==> src/rtl/stopwatch_disp_mux.sv <==
// -----------------------------------------------------------------------------
// stopwatch_disp_mux
//
// Time-multiplexed four-digit seven-segment driver for the Basys 3
// common-anode display. It shows the stopwatch digits in M.SS.D format.
// One digit is lit per refresh slot of REFRESH_DIV clock cycles. The four
// input digits are captured once per full scan frame, on the idx 3->0 wrap,
// so a single frame never mixes old and new digits.
//
// Parameters
//   REFRESH_DIV : clock cycles each digit stays lit (>= 2)
//   DP_MASK     : bit i = 1 lights the decimal point on digit i
//
// Ports
//   clk            : system clock
//   rst_n          : asynchronous active-low reset
//   d3, d2, d1, d0 : BCD digits (d3 = minutes, d0 = tenths of a second)
//   blank          : 1 = all anodes off; scanning continues underneath
//   an             : anode enables, active-low, an[3] is the leftmost digit
//   seg            : segments {g,f,e,d,c,b,a}, active-low
//   dp             : decimal point, active-low
//
// Build option
//   DISP_LZB_EN : when defined, a zero on the minutes digit (digit 3) is
//                 blanked. Its anode and decimal point stay driven, so the
//                 display reads " .SS.D".
// -----------------------------------------------------------------------------
module stopwatch_disp_mux #(
  parameter int unsigned REFRESH_DIV = 100000,
  parameter logic [3:0]  DP_MASK     = 4'b1010
) (
  input  logic       clk,
  input  logic       rst_n,
  input  logic [3:0] d3,
  input  logic [3:0] d2,
  input  logic [3:0] d1,
  input  logic [3:0] d0,
  input  logic       blank,
  output logic [3:0] an,
  output logic [6:0] seg,
  output logic       dp
);

  localparam int unsigned    CNT_W    = (REFRESH_DIV > 32'd1) ? $clog2(REFRESH_DIV) : 1;
  localparam logic [CNT_W-1:0] CNT_LAST = CNT_W'(REFRESH_DIV - 32'd1);

  localparam logic [6:0] SEG_RESET = 7'b1000000;
  localparam logic [6:0] SEG_OFF   = 7'b1111111;

  // BCD to active-low {g,f,e,d,c,b,a}; non-BCD codes show a dash (g only)
  function automatic logic [6:0] seg_decode(input logic [3:0] val);
    logic [6:0] pat;
    case (val)
      4'd0:    pat = 7'b1000000;
      4'd1:    pat = 7'b1111001;
      4'd2:    pat = 7'b0100100;
      4'd3:    pat = 7'b0110000;
      4'd4:    pat = 7'b0011001;
      4'd5:    pat = 7'b0010010;
      4'd6:    pat = 7'b0000010;
      4'd7:    pat = 7'b1111000;
      4'd8:    pat = 7'b0000000;
      4'd9:    pat = 7'b0010000;
      default: pat = 7'b0111111;
    endcase
    return pat;
  endfunction

  // One-hot-low anode pattern for a digit index
  function automatic logic [3:0] an_decode(input logic [1:0] idx);
    logic [3:0] pat;
    case (idx)
      2'd0:    pat = 4'b1110;
      2'd1:    pat = 4'b1101;
      2'd2:    pat = 4'b1011;
      2'd3:    pat = 4'b0111;
      default: pat = 4'b1111;
    endcase
    return pat;
  endfunction

  logic [CNT_W-1:0] cnt_r;
  logic [1:0]       idx_r;
  logic [3:0]       s3_r;
  logic [3:0]       s2_r;
  logic [3:0]       s1_r;
  logic [3:0]       s0_r;
  logic [3:0]       an_r;
  logic [6:0]       seg_r;
  logic             dp_r;

  logic             tick_s;
  logic             wrap_s;
  logic [1:0]       idx_next_s;
  logic [3:0]       digit_val_s;
  logic [6:0]       seg_next_s;
  logic [3:0]       an_next_s;
  logic             dp_next_s;

  // Slot boundary, frame boundary and the index the outputs will show next
  always_comb begin
    tick_s     = (cnt_r == CNT_LAST);
    wrap_s     = tick_s && (idx_r == 2'd3);
    idx_next_s = idx_r;
    if (tick_s) begin
      idx_next_s = idx_r + 2'd1;
    end else begin
      idx_next_s = idx_r;
    end
  end

  // Value of the next digit. On the wrap edge the snapshot is being loaded
  // in the same cycle, so digit 0 comes straight from the input instead of
  // the stale snapshot register.
  always_comb begin
    digit_val_s = s0_r;
    if (wrap_s) begin
      digit_val_s = d0;
    end else begin
      case (idx_next_s)
        2'd0:    digit_val_s = s0_r;
        2'd1:    digit_val_s = s1_r;
        2'd2:    digit_val_s = s2_r;
        2'd3:    digit_val_s = s3_r;
        default: digit_val_s = s0_r;
      endcase
    end
  end

  // Next segment, anode and decimal-point patterns
  always_comb begin
    seg_next_s = seg_decode(digit_val_s);
`ifdef DISP_LZB_EN
    if ((idx_next_s == 2'd3) && (digit_val_s == 4'd0)) begin
      seg_next_s = SEG_OFF;
    end else begin
      seg_next_s = seg_decode(digit_val_s);
    end
`endif
    if (blank) begin
      an_next_s = 4'b1111;
    end else begin
      an_next_s = an_decode(idx_next_s);
    end
    dp_next_s = ~DP_MASK[idx_next_s];
  end

  // Refresh divider and digit index
  always_ff @(posedge clk or negedge rst_n) begin
    if (!rst_n) begin
      cnt_r <= '0;
      idx_r <= 2'd0;
    end else begin
      if (tick_s) begin
        cnt_r <= '0;
      end else begin
        cnt_r <= cnt_r + CNT_W'(1'b1);
      end
      idx_r <= idx_next_s;
    end
  end

  // Per-frame snapshot of the input digits
  always_ff @(posedge clk or negedge rst_n) begin
    if (!rst_n) begin
      s3_r <= 4'd0;
      s2_r <= 4'd0;
      s1_r <= 4'd0;
      s0_r <= 4'd0;
    end else if (wrap_s) begin
      s3_r <= d3;
      s2_r <= d2;
      s1_r <= d1;
      s0_r <= d0;
    end else begin
      s3_r <= s3_r;
      s2_r <= s2_r;
      s1_r <= s1_r;
      s0_r <= s0_r;
    end
  end

  // Registered display outputs; they only move on a slot edge or one edge
  // after blank changes, because their next values are stable otherwise
  always_ff @(posedge clk or negedge rst_n) begin
    if (!rst_n) begin
      an_r  <= 4'b1110;
      seg_r <= SEG_RESET;
      dp_r  <= ~DP_MASK[0];
    end else begin
      an_r  <= an_next_s;
      seg_r <= seg_next_s;
      dp_r  <= dp_next_s;
    end
  end

  assign an  = an_r;
  assign seg = seg_r;
  assign dp  = dp_r;

endmodule

==> config.mk <==
export PLATFORM = asap7
export DESIGN_NAME = stopwatch_disp_mux
export DESIGN_NICKNAME = d
export VERILOG_FILES = /design/src/rtl/stopwatch_disp_mux.sv
export SDC_FILE = /design/constraint.sdc
export NUM_CORES = 1
export LEC_CHECK = 0
export BUFFER_PORTS_ARGS = -buffer_cell BUFx2_ASAP7_75t_R
export CORE_UTILIZATION = 53
export CORNER = TC
export CTS_BUF_LIST = BUFx2_ASAP7_75t_R BUFx4_ASAP7_75t_R BUFx8_ASAP7_75t_R
export DETAILED_ROUTE_END_ITERATION = 10
export PLACE_DENSITY = 0.75
export SYNTH_ARGS = -nofsm -noshare
export SYNTH_HDL_FRONTEND = slang
export SYNTH_SLANG_ARGS = --single-unit
==> constraint.sdc <==
# times in ps, capacitances in fF
create_clock -name clk -period 530 [get_ports clk]
set_clock_uncertainty 10 [all_clocks]
set_input_delay 79.5 -clock clk [delete_from_list [all_inputs] [get_ports clk]]
set_output_delay 79.5 -clock clk [all_outputs]
set_load 10 [all_outputs]
==> results.toml, run 1 <==
[timing]
post-route-period-util_pct = 82.02
fmax_mhz = 2300
layout_min_cycle_time_ps = 434.7
tns_ps = 0
hold_viol_final = 0
rsz0062_at_grt = "false"
slew_violations = 0
relSlewSlack_pct = 35.29
setup_ws_ps = 95.31
worst_pin_slew_ps = 207.1
setup_viol = 0

[drt]
drt_iter0_drc = 46
vias = 2324
drc_errors = 0
drt-total-wl_um = 551
dr.pass1.iters = 2
viasPerCell = 6.148
wire_per_inst_um = 1.458
ant_nets = 0

[cts]
clk_latency_ps = 57
cts_buffer_depth = 2
cts_tree = "built"
cts_setup_buffers = 0
h-tree-depth = 2
cts_root_buf = "BUFx2"
cts_inserted_buffers = 5
postCtsHoldBufs = 0
cts_resized = 0
cts_sinks = 47
path_clk_slew_ps = 42

[floorplanning]
die_w_um = 10.21
floorplan.initialDensity_pct = 54.08
die_area_um2 = 104.2
coreArea_um2 = 66.05
die_h_um = 10.21
rows = 30
io-pin-count = 31

[layout]
fin_nets = 336
fillers = 385
syn_to_final_growth_pct = 16.94
layout_common_cells = "DFFASRHQNx1, TIEHIx1, INVx1, BUFx2, OA21x2"
drive_above_1_share_pct = 28.62
fin_util_pct = 63.25
n_antenna_cell = 0

[critical_path]
cp-end-kind = "register"
required_ps = 560
crit_type = "register to register"
worstPathArrival_ps = 465
cp-start-kind = "register"
cp_max_fo = 15

[min_path]
worstHoldPathType = "input port to register"

[logic_synthesis]
yosys.area.top_type = "DFFASRHQNx1"
synth_cell_types = 30
syn_inst = 242
async_flop_share_pct = 100.0
synth-seq-cells = 47
synth-warning-count = 1
avgSynthCellArea_um2 = 0.1476
synthFlopType = "DFFASRHQNx1"
synth_area_leaders = "DFFASRHQNx1, OA21x2, INVx1"
seq_area_frac_synth_pct = 49.88
synth_top_cell_area_share_pct = 49.88
synth_area_um2 = 35.72

[pwr]
power.leakage_uw = 0.03212
p_seq_share_pct = 52.0
p_sw_uw = 38.13
power_per_cell_area_nw_per_um2 = 2858
clkPwrFrac_pct = 41.7
pwr-share-comb_pct = 6.4
swShare_pct = 31.94
internal_power_uw = 81.22
ir_worst_vdd_v = 0.001033

[flow_run]
maxCapViolCount = 0

[placement]
numPortBuffers = 30
hpwlAfterDp_um = 416
gp_congestion = 0.5450
dpl_worst_slack_ps = 106.3

[global_route]
grt_pass1_vias = 2107
overflow = 0
grt_max_degree = 48
grt_util_all_layers_pct = 6.980
grt_pass1_wl_um = 930

[status]
status = "complete, no violations"
-- per-stage QoR --
step	instance area [um2]	hold slack, ps	instances	total power [uW]
after floorplan	37.73	42.83	288	67.44
after global placement	41.10	51.63	370	72.05
after detailed placement	41.10	52.86	370	72.09
after CTS	41.77	25.71	378	120.2
after global routing	41.77	22.63	378	123.9
final	41.77	26.75	378	119.4
-- routing by layer --
layer,vias up,GRT usage (%),routed length [um]
M7,-,0,0
M6,0,0,0
M5,0,2.294,19
M4,18,2.965,53
M3,109,13.12,260
M2,1281,16.10,218
M1,916,-,-
-- state kept, by name (all words and copies together), names as in the netlist --
signal / count
idx_r: 2
s1_r: 4
s0_r: 4
seg: 7
cnt_r: 17
dp: 1
an: 4
s3_r: 4
s2_r: 4
-- area by class of cell --
cell class | instances | area [um2] | area share, %
clock buffer | 6 | 0.5395 | 1.291
clock inverter | 2 | 0.1312 | 0.3141
inverter | 37 | 1.618 | 3.874
multi-input combinational | 148 | 15.59 | 37.31
sequential | 47 | 17.82 | 42.65
tap | 60 | 1.750 | 4.188
tie | 47 | 2.056 | 4.921
timing repair buffer | 31 | 2.274 | 5.445
-- cell families (layout without fill, tap and decap cells) --
kind of cell           count (synthesis)  after routing  synth area share [%]
flip-flops                            47             47                 49.88
AND/OR/NAND/NOR                       83             83                 21.80
other                                  1             47                0.1224
AO/OA/AOI/OAI                         54             54                 16.90
XOR/XNOR                              11             11                 4.939
buffers and inverters                 46             76                 6.367
-- power groups by stage --
stage,logic [uW],clock network (uW),registers [uW]
global route,8.24,53.6,62.0
floorplan,2.88,0,64.6
global placement,7.48,0,64.6
detailed placement,7.52,0,64.6
CTS,7.53,50.6,62.1
finish,7.58,49.7,62.1
-- synthesized netlist by cell type, types with 2 or more instances --
master	instances
DFFASRHQNx1	47
INVx1	37
OA21x2	19
AO21x1	18
AND3x1	15
NAND2x1	14
AND2x2	12
BUFx2	9
NOR2x1	8
OR3x1	8
XNOR2x2	8
OR4x1	7
AND4x1	6
OR2x2	6
OAI21x1	4
XOR2x2	3
AND5x1	2
AO221x1	2
AO22x1	2
AOI22x1	2
NOR3x1	2
OA22x2	2
OR5x1	2
-- final timing paths --
| check | cells after the start | slack (ps) | start | to |
|---|---|---|---|---|
| setup / recovery | 7 | 95 | cnt_r[0]$_DFF_PN0_ | seg[3]$_DFF_PN0_ |
| hold / removal | 2 | 27 | d3[1] | s3_r[1]$_DFFE_PN0P_ |
| setup reg to reg | 7 | 95 | cnt_r[0]$_DFF_PN0_ | seg[3]$_DFF_PN0_ |
| hold reg to reg | 0 | 53 | cnt_r[0]$_DFF_PN0_ | cnt_r[0]$_DFF_PN0_ |
| max in group asynchronous | 1 | 376 | rst_n | dp$_DFF_PN1_ |
| min in group asynchronous | 1 | 48 | rst_n | seg[1]$_DFF_PN0_ |
-- critical path, cell delays in order (launching register included) --
cell	delay (ps)
DFFASRHQNx1	86
OR5x1	68
OR4x1	78
XNOR2x2	50
AO221x1	33
AND2x2	32
AND3x1	33
AO211x2	26
Power figures use the tool's default switching activity.
==> run 2: changes to the inputs <==
==> constraint.sdc (replaced) <==
# times in ps, capacitances in fF
create_clock -name clk -period 450 [get_ports clk]
set_clock_uncertainty 10 [all_clocks]
set_input_delay 67.5 -clock clk [delete_from_list [all_inputs] [get_ports clk]]
set_output_delay 67.5 -clock clk [all_outputs]
set_load 10 [all_outputs]
==> run 2 against run 1 <==
Sequential power rose by 18%. First-iteration DRC count rose by 4.3%. Sequential cell count did not move. Register-to-register slack got worse by 81 ps. Routed wire length rose by 1.3%. Setup slack got worse by 81 ps. Final cell count rose by 1.1%. Hold slack got worse by 12 ps. Non-clock buffer count rose by 4. Core utilization rose by 0.40 points. Total power rose by 14%. Critical endpoint unchanged. Largest cell class unchanged.
==> results.toml, run 2 (synthesized netlist as in run 1, its figures left out) <==
[critical_path]
cp_top_family = "simple AND/OR/NAND/NOR gates"
path_depth = 7
critPathBufInv = 0
required_ps = 481
crit_chain = "OR5x1, OR4x1, XNOR2x2, AO221x1, AND2x2, AND3x1, AO211x2"
crit_slowest_cell = "DFFASRHQNx1"
cp_max_fo = 15
ff2ff_path_depth = 7
cp-start-kind = "register"
cp-end-kind = "register"
slowest_delay_ps = 84
crit_type = "register to register"
worstPathArrival_ps = 467

[global_route]
overflow = 0
grt_pass1_wl_um = 962
grt_util_all_layers_pct = 7.249
grt_max_degree = 48
grt_pass1_vias = 2181

[floorplanning]
rows = 30
die_w_um = 10.21
io-pin-count = 31
coreArea_um2 = 66.05
die_h_um = 10.21
floorplan.initialDensity_pct = 54.08
die_area_um2 = 104.2

[timing]
hold_viol_final = 0
rsz0062_at_grt = "false"
setup_ws_ps = 14.35
setup_viol = 0
fmax_mhz = 2295
post-route-period-util_pct = 96.81
slew_violations = 0
relSlewSlack_pct = 29.19
layout_min_cycle_time_ps = 435.7
tns_ps = 0
worst_pin_slew_ps = 226.6

[cts]
cts_setup_buffers = 0
cts_tree = "built"
cts_inserted_buffers = 5
cts_resized = 0
clk_latency_ps = 56
path_clk_slew_ps = 41
postCtsHoldBufs = 0
h-tree-depth = 2
cts_buffer_depth = 2
cts_sinks = 47
cts_root_buf = "BUFx2"

[layout]
drive_above_1_share_pct = 29.50
fillers = 377
largest-register = "cnt_r"
syn_to_final_growth_pct = 17.67
layout_common_cells = "DFFASRHQNx1, TIEHIx1, INVx1, BUFx2, OA21x2"
fin_nets = 340
n_antenna_cell = 0
largest_reg_flops = 17

[drt]
ant_nets = 0
dr.pass1.iters = 3
vias = 2298
wire_per_inst_um = 1.461
drc_errors = 0
viasPerCell = 6.016
wl_m3_um = 274
drt-total-wl_um = 558
wl_m2_um = 215
wl_m4_um = 57
drt_iter0_drc = 48

[pwr]
power.leakage_uw = 0.03280
ir_worst_vdd_v = 0.001101
power_per_cell_area_nw_per_um2 = 3232
power_uw = 135.9

[placement]
numPortBuffers = 30
hpwlAfterDp_um = 423.6
gp_congestion = 0.5526
dpl_worst_slack_ps = 25.52

[status]
status = "complete, no violations"

[min_path]
worstHoldPathType = "input port to register"
hold_depth = 2

[flow_run]
maxCapViolCount = 0
==> run 2: cell count changes in the layout (fill, tap and decap cells not counted), sizes merged <==
cell	before	now
BUF	37	41
==> run 2: through the flow <==
stage / cells / util, % / hold WS, ps / instance area (um2)
detailed placement: 374 / 62.76 / 59.99 / 41.45
CTS: 382 / 63.64 / 12.93 / 42.03
global placement: 374 / 62.76 / 60.02 / 41.45
global route: 382 / 63.64 / 8.571 / 42.03
finish: 382 / 63.64 / 15.18 / 42.03
floorplan: 288 / - / 30.83 / 37.73
==> run 2: area by class of cell <==
cell class / instances / area [um2] / share of cell area, %
Inverter: 37 / 1.618 / 3.850
Timing Repair Buffer: 35 / 2.624 / 6.244
Tie cell: 47 / 2.056 / 4.891
Clock inverter: 2 / 0.1458 / 0.3469
Sequential cell: 47 / 17.82 / 42.39
Multi-Input combinational cell: 148 / 15.59 / 37.08
Tap cell: 60 / 1.750 / 4.162
Clock buffer: 6 / 0.4374 / 1.041
==> run 2: final timing paths <==
kind	from	endpoint	slack, ps
hold / removal	d1[2]	s1_r[2]$_DFFE_PN0P_	15
hold reg to reg	s3_r[0]$_DFFE_PN0P_	s3_r[0]$_DFFE_PN0P_	58
setup / recovery	cnt_r[1]$_DFF_PN0_	seg[3]$_DFF_PN0_	14
min in group asynchronous	rst_n	seg[5]$_DFF_PN0_	28
max in group asynchronous	rst_n	an[3]$_DFF_PN1_	311
setup reg to reg	cnt_r[1]$_DFF_PN0_	seg[3]$_DFF_PN0_	14
==> run 2: layer usage <==
layer | global-route usage (%) | vias up | part of all wire [%]
M2 | 16.80 | 1247 | 39
M1 | - | 924 | -
M7 | 0 | - | 0
M4 | 2.845 | 16 | 10
M5 | 1.751 | 0 | 2.2
M3 | 14.20 | 111 | 49
M6 | 0 | 0 | 0
==> run 2: power breakdown <==
part | total [uW] | internal (uW) | switching [uW]
Combinational | 8.92 | 2.28 | 6.61
Sequential | 73.1 | 73.1 | 0.0345
Clock | 53.8 | 15.2 | 38.6
==> run 3: changes to the inputs <==
--- a/config.mk
+++ b/config.mk
@@ -11,6 +11,7 @@
 export CTS_BUF_LIST = BUFx2_ASAP7_75t_R BUFx4_ASAP7_75t_R BUFx8_ASAP7_75t_R
 export DETAILED_ROUTE_END_ITERATION = 10
 export PLACE_DENSITY = 0.75
+export REMOVE_ABC_BUFFERS = 1
 export SYNTH_ARGS = -nofsm -noshare
 export SYNTH_HDL_FRONTEND = slang
 export SYNTH_SLANG_ARGS = --single-unit
==> constraint.sdc (replaced) <==
# times in ps, capacitances in fF
create_clock -name clk -period 470 [get_ports clk]
set_clock_uncertainty 10 [all_clocks]
set_input_delay 70.5 -clock clk [delete_from_list [all_inputs] [get_ports clk]]
set_output_delay 70.5 -clock clk [all_outputs]
set_load 10 [all_outputs]
==> run 3 against run 2 <==
First-iteration DRC count rose by 10%. Largest power group unchanged. Setup slack improved by 17 ps. Total power rose by 4.0%. Critical path depth did not move. Die area did not move. Sequential power fell by 4.2%. Largest cell class unchanged.
==> results.toml, run 3 (synthesized netlist as in run 1, its figures left out) <==
[status]
status = "complete, no violations"

[global_route]
grt_pass1_vias = 2079
grt_util_all_layers_pct = 7.039
grt_pass1_wl_um = 932
overflow = 0
grt_max_degree = 48

[pwr]
power_per_cell_area_nw_per_um2 = 3360
power.leakage_uw = 0.03272
ir_worst_vdd_v = 0.001110

[placement]
place_inst = 372
dpl_worst_slack_ps = 45.93
numPortBuffers = 30
gp_congestion = 0.5667
hpwlAfterDp_um = 423.7

[layout]
largest-register = "cnt_r"
fin_nets = 338
drive_above_1_share_pct = 29.06
n_antenna_cell = 0
layout_common_cells = "DFFASRHQNx1, TIEHIx1, INVx1, BUFx2, OA21x2"
instances_no_fill = 380
syn_to_final_growth_pct = 17.76
largest_reg_flops = 17

[cts]
cts_root_buf = "BUFx2"
cts_tree = "built"
postCtsHoldBufs = 0
cts_setup_buffers = 0
cts_buffer_depth = 2
cts_resized = 0
cts_inserted_buffers = 5
cts_sinks = 47
path_clk_slew_ps = 41
clk_latency_ps = 56
h-tree-depth = 2

[floorplanning]
floorplan.initialDensity_pct = 54.08
rows = 30
die_h_um = 10.21
io-pin-count = 31
die_area_um2 = 104.2
coreArea_um2 = 66.05
die_w_um = 10.21

[drt]
drt-total-wl_um = 565
vias = 2394
viasPerCell = 6.300
ant_nets = 0
dr.pass1.iters = 4
drc_errors = 0
drt_iter0_drc = 53
wire_per_inst_um = 1.487

[timing]
relSlewSlack_pct = 34.97
setup_ws_ps = 31.29
slew_violations = 0
tns_ps = 0
hold_viol_final = 0
fmax_mhz = 2279
post-route-period-util_pct = 93.34
setup_viol = 0
worst_pin_slew_ps = 208.1
layout_min_cycle_time_ps = 438.7
rsz0062_at_grt = "false"

[critical_path]
crit_start = "cnt_r[0]$_DFF_PN0_"
crit_type = "register to register"
cp-start-kind = "register"
cp_max_fo = 15
worstPathArrival_ps = 469
required_ps = 500
rr_startpoint = "cnt_r[0]$_DFF_PN0_"
ff2ff_path_depth = 7
cp-end-kind = "register"

[flow_run]
maxCapViolCount = 0

[min_path]
hold_depth = 2
worstHoldPathType = "input port to register"
min_from = "d3[3]"
-- run 3: cell type report --
type,instances,area [um2]
clock buffers,8,0.7873
inverters,37,1.618
multi-input cells,148,15.59
tie cells,47,2.056
repair buffers,33,2.449
fillers,373,23.98
well taps,60,1.750
flip-flops and latches,47,17.82
-- run 3: metrics by stage --
step	hold WS [ps]	area, um2	util (%)	total power, uW
6_report	17.95	42.06	63.69	141.3
5_1_grt	14.43	42.06	63.69	146.6
4_1_cts	17.96	42.06	63.69	142.1
3_5_place_dp	53.15	41.28	62.49	81.31
3_3_place_gp	51.34	41.28	62.49	81.25
2_1_floorplan	33.83	37.08	-	76.05
-- run 3: worst max-delay path: stages (launching register included) --
cell and delay (ps):
DFFASRHQNx1 87, OR5x1 67, OR4x1 78, XNOR2x2 50
AO221x1 35, AND2x2 33, AND3x1 34, AO211x2 26
-- run 3: final timing paths --
| kind | end | slack [ps] |
|---|---|---|
| min reg2reg | cnt_r[0]$_DFF_PN0_ | 53 |
| max | seg[3]$_DFF_PN0_ | 31 |
| min | s3_r[3]$_DFFE_PN0P_ | 18 |
| max reg2reg | seg[3]$_DFF_PN0_ | 31 |
| min in group asynchronous | seg[4]$_DFF_PN0_ | 39 |
| max in group asynchronous | dp$_DFF_PN1_ | 325 |
-- run 3: per-layer routing --
metal	routed length, um	track usage (%)	vias to the layer above
M1	-	-	920
M6	0	0	0
M2	228	16.99	1331
M5	17	1.877	0
M3	264	13.28	126
M4	56	2.564	17
M7	0	0	-
-- run 3: report_power, final --
group,switching (uW),internal (uW)
logic,6.34,2.18
clock network,35.6,27.2
registers,0.0341,70.0
total,42.0,99.3
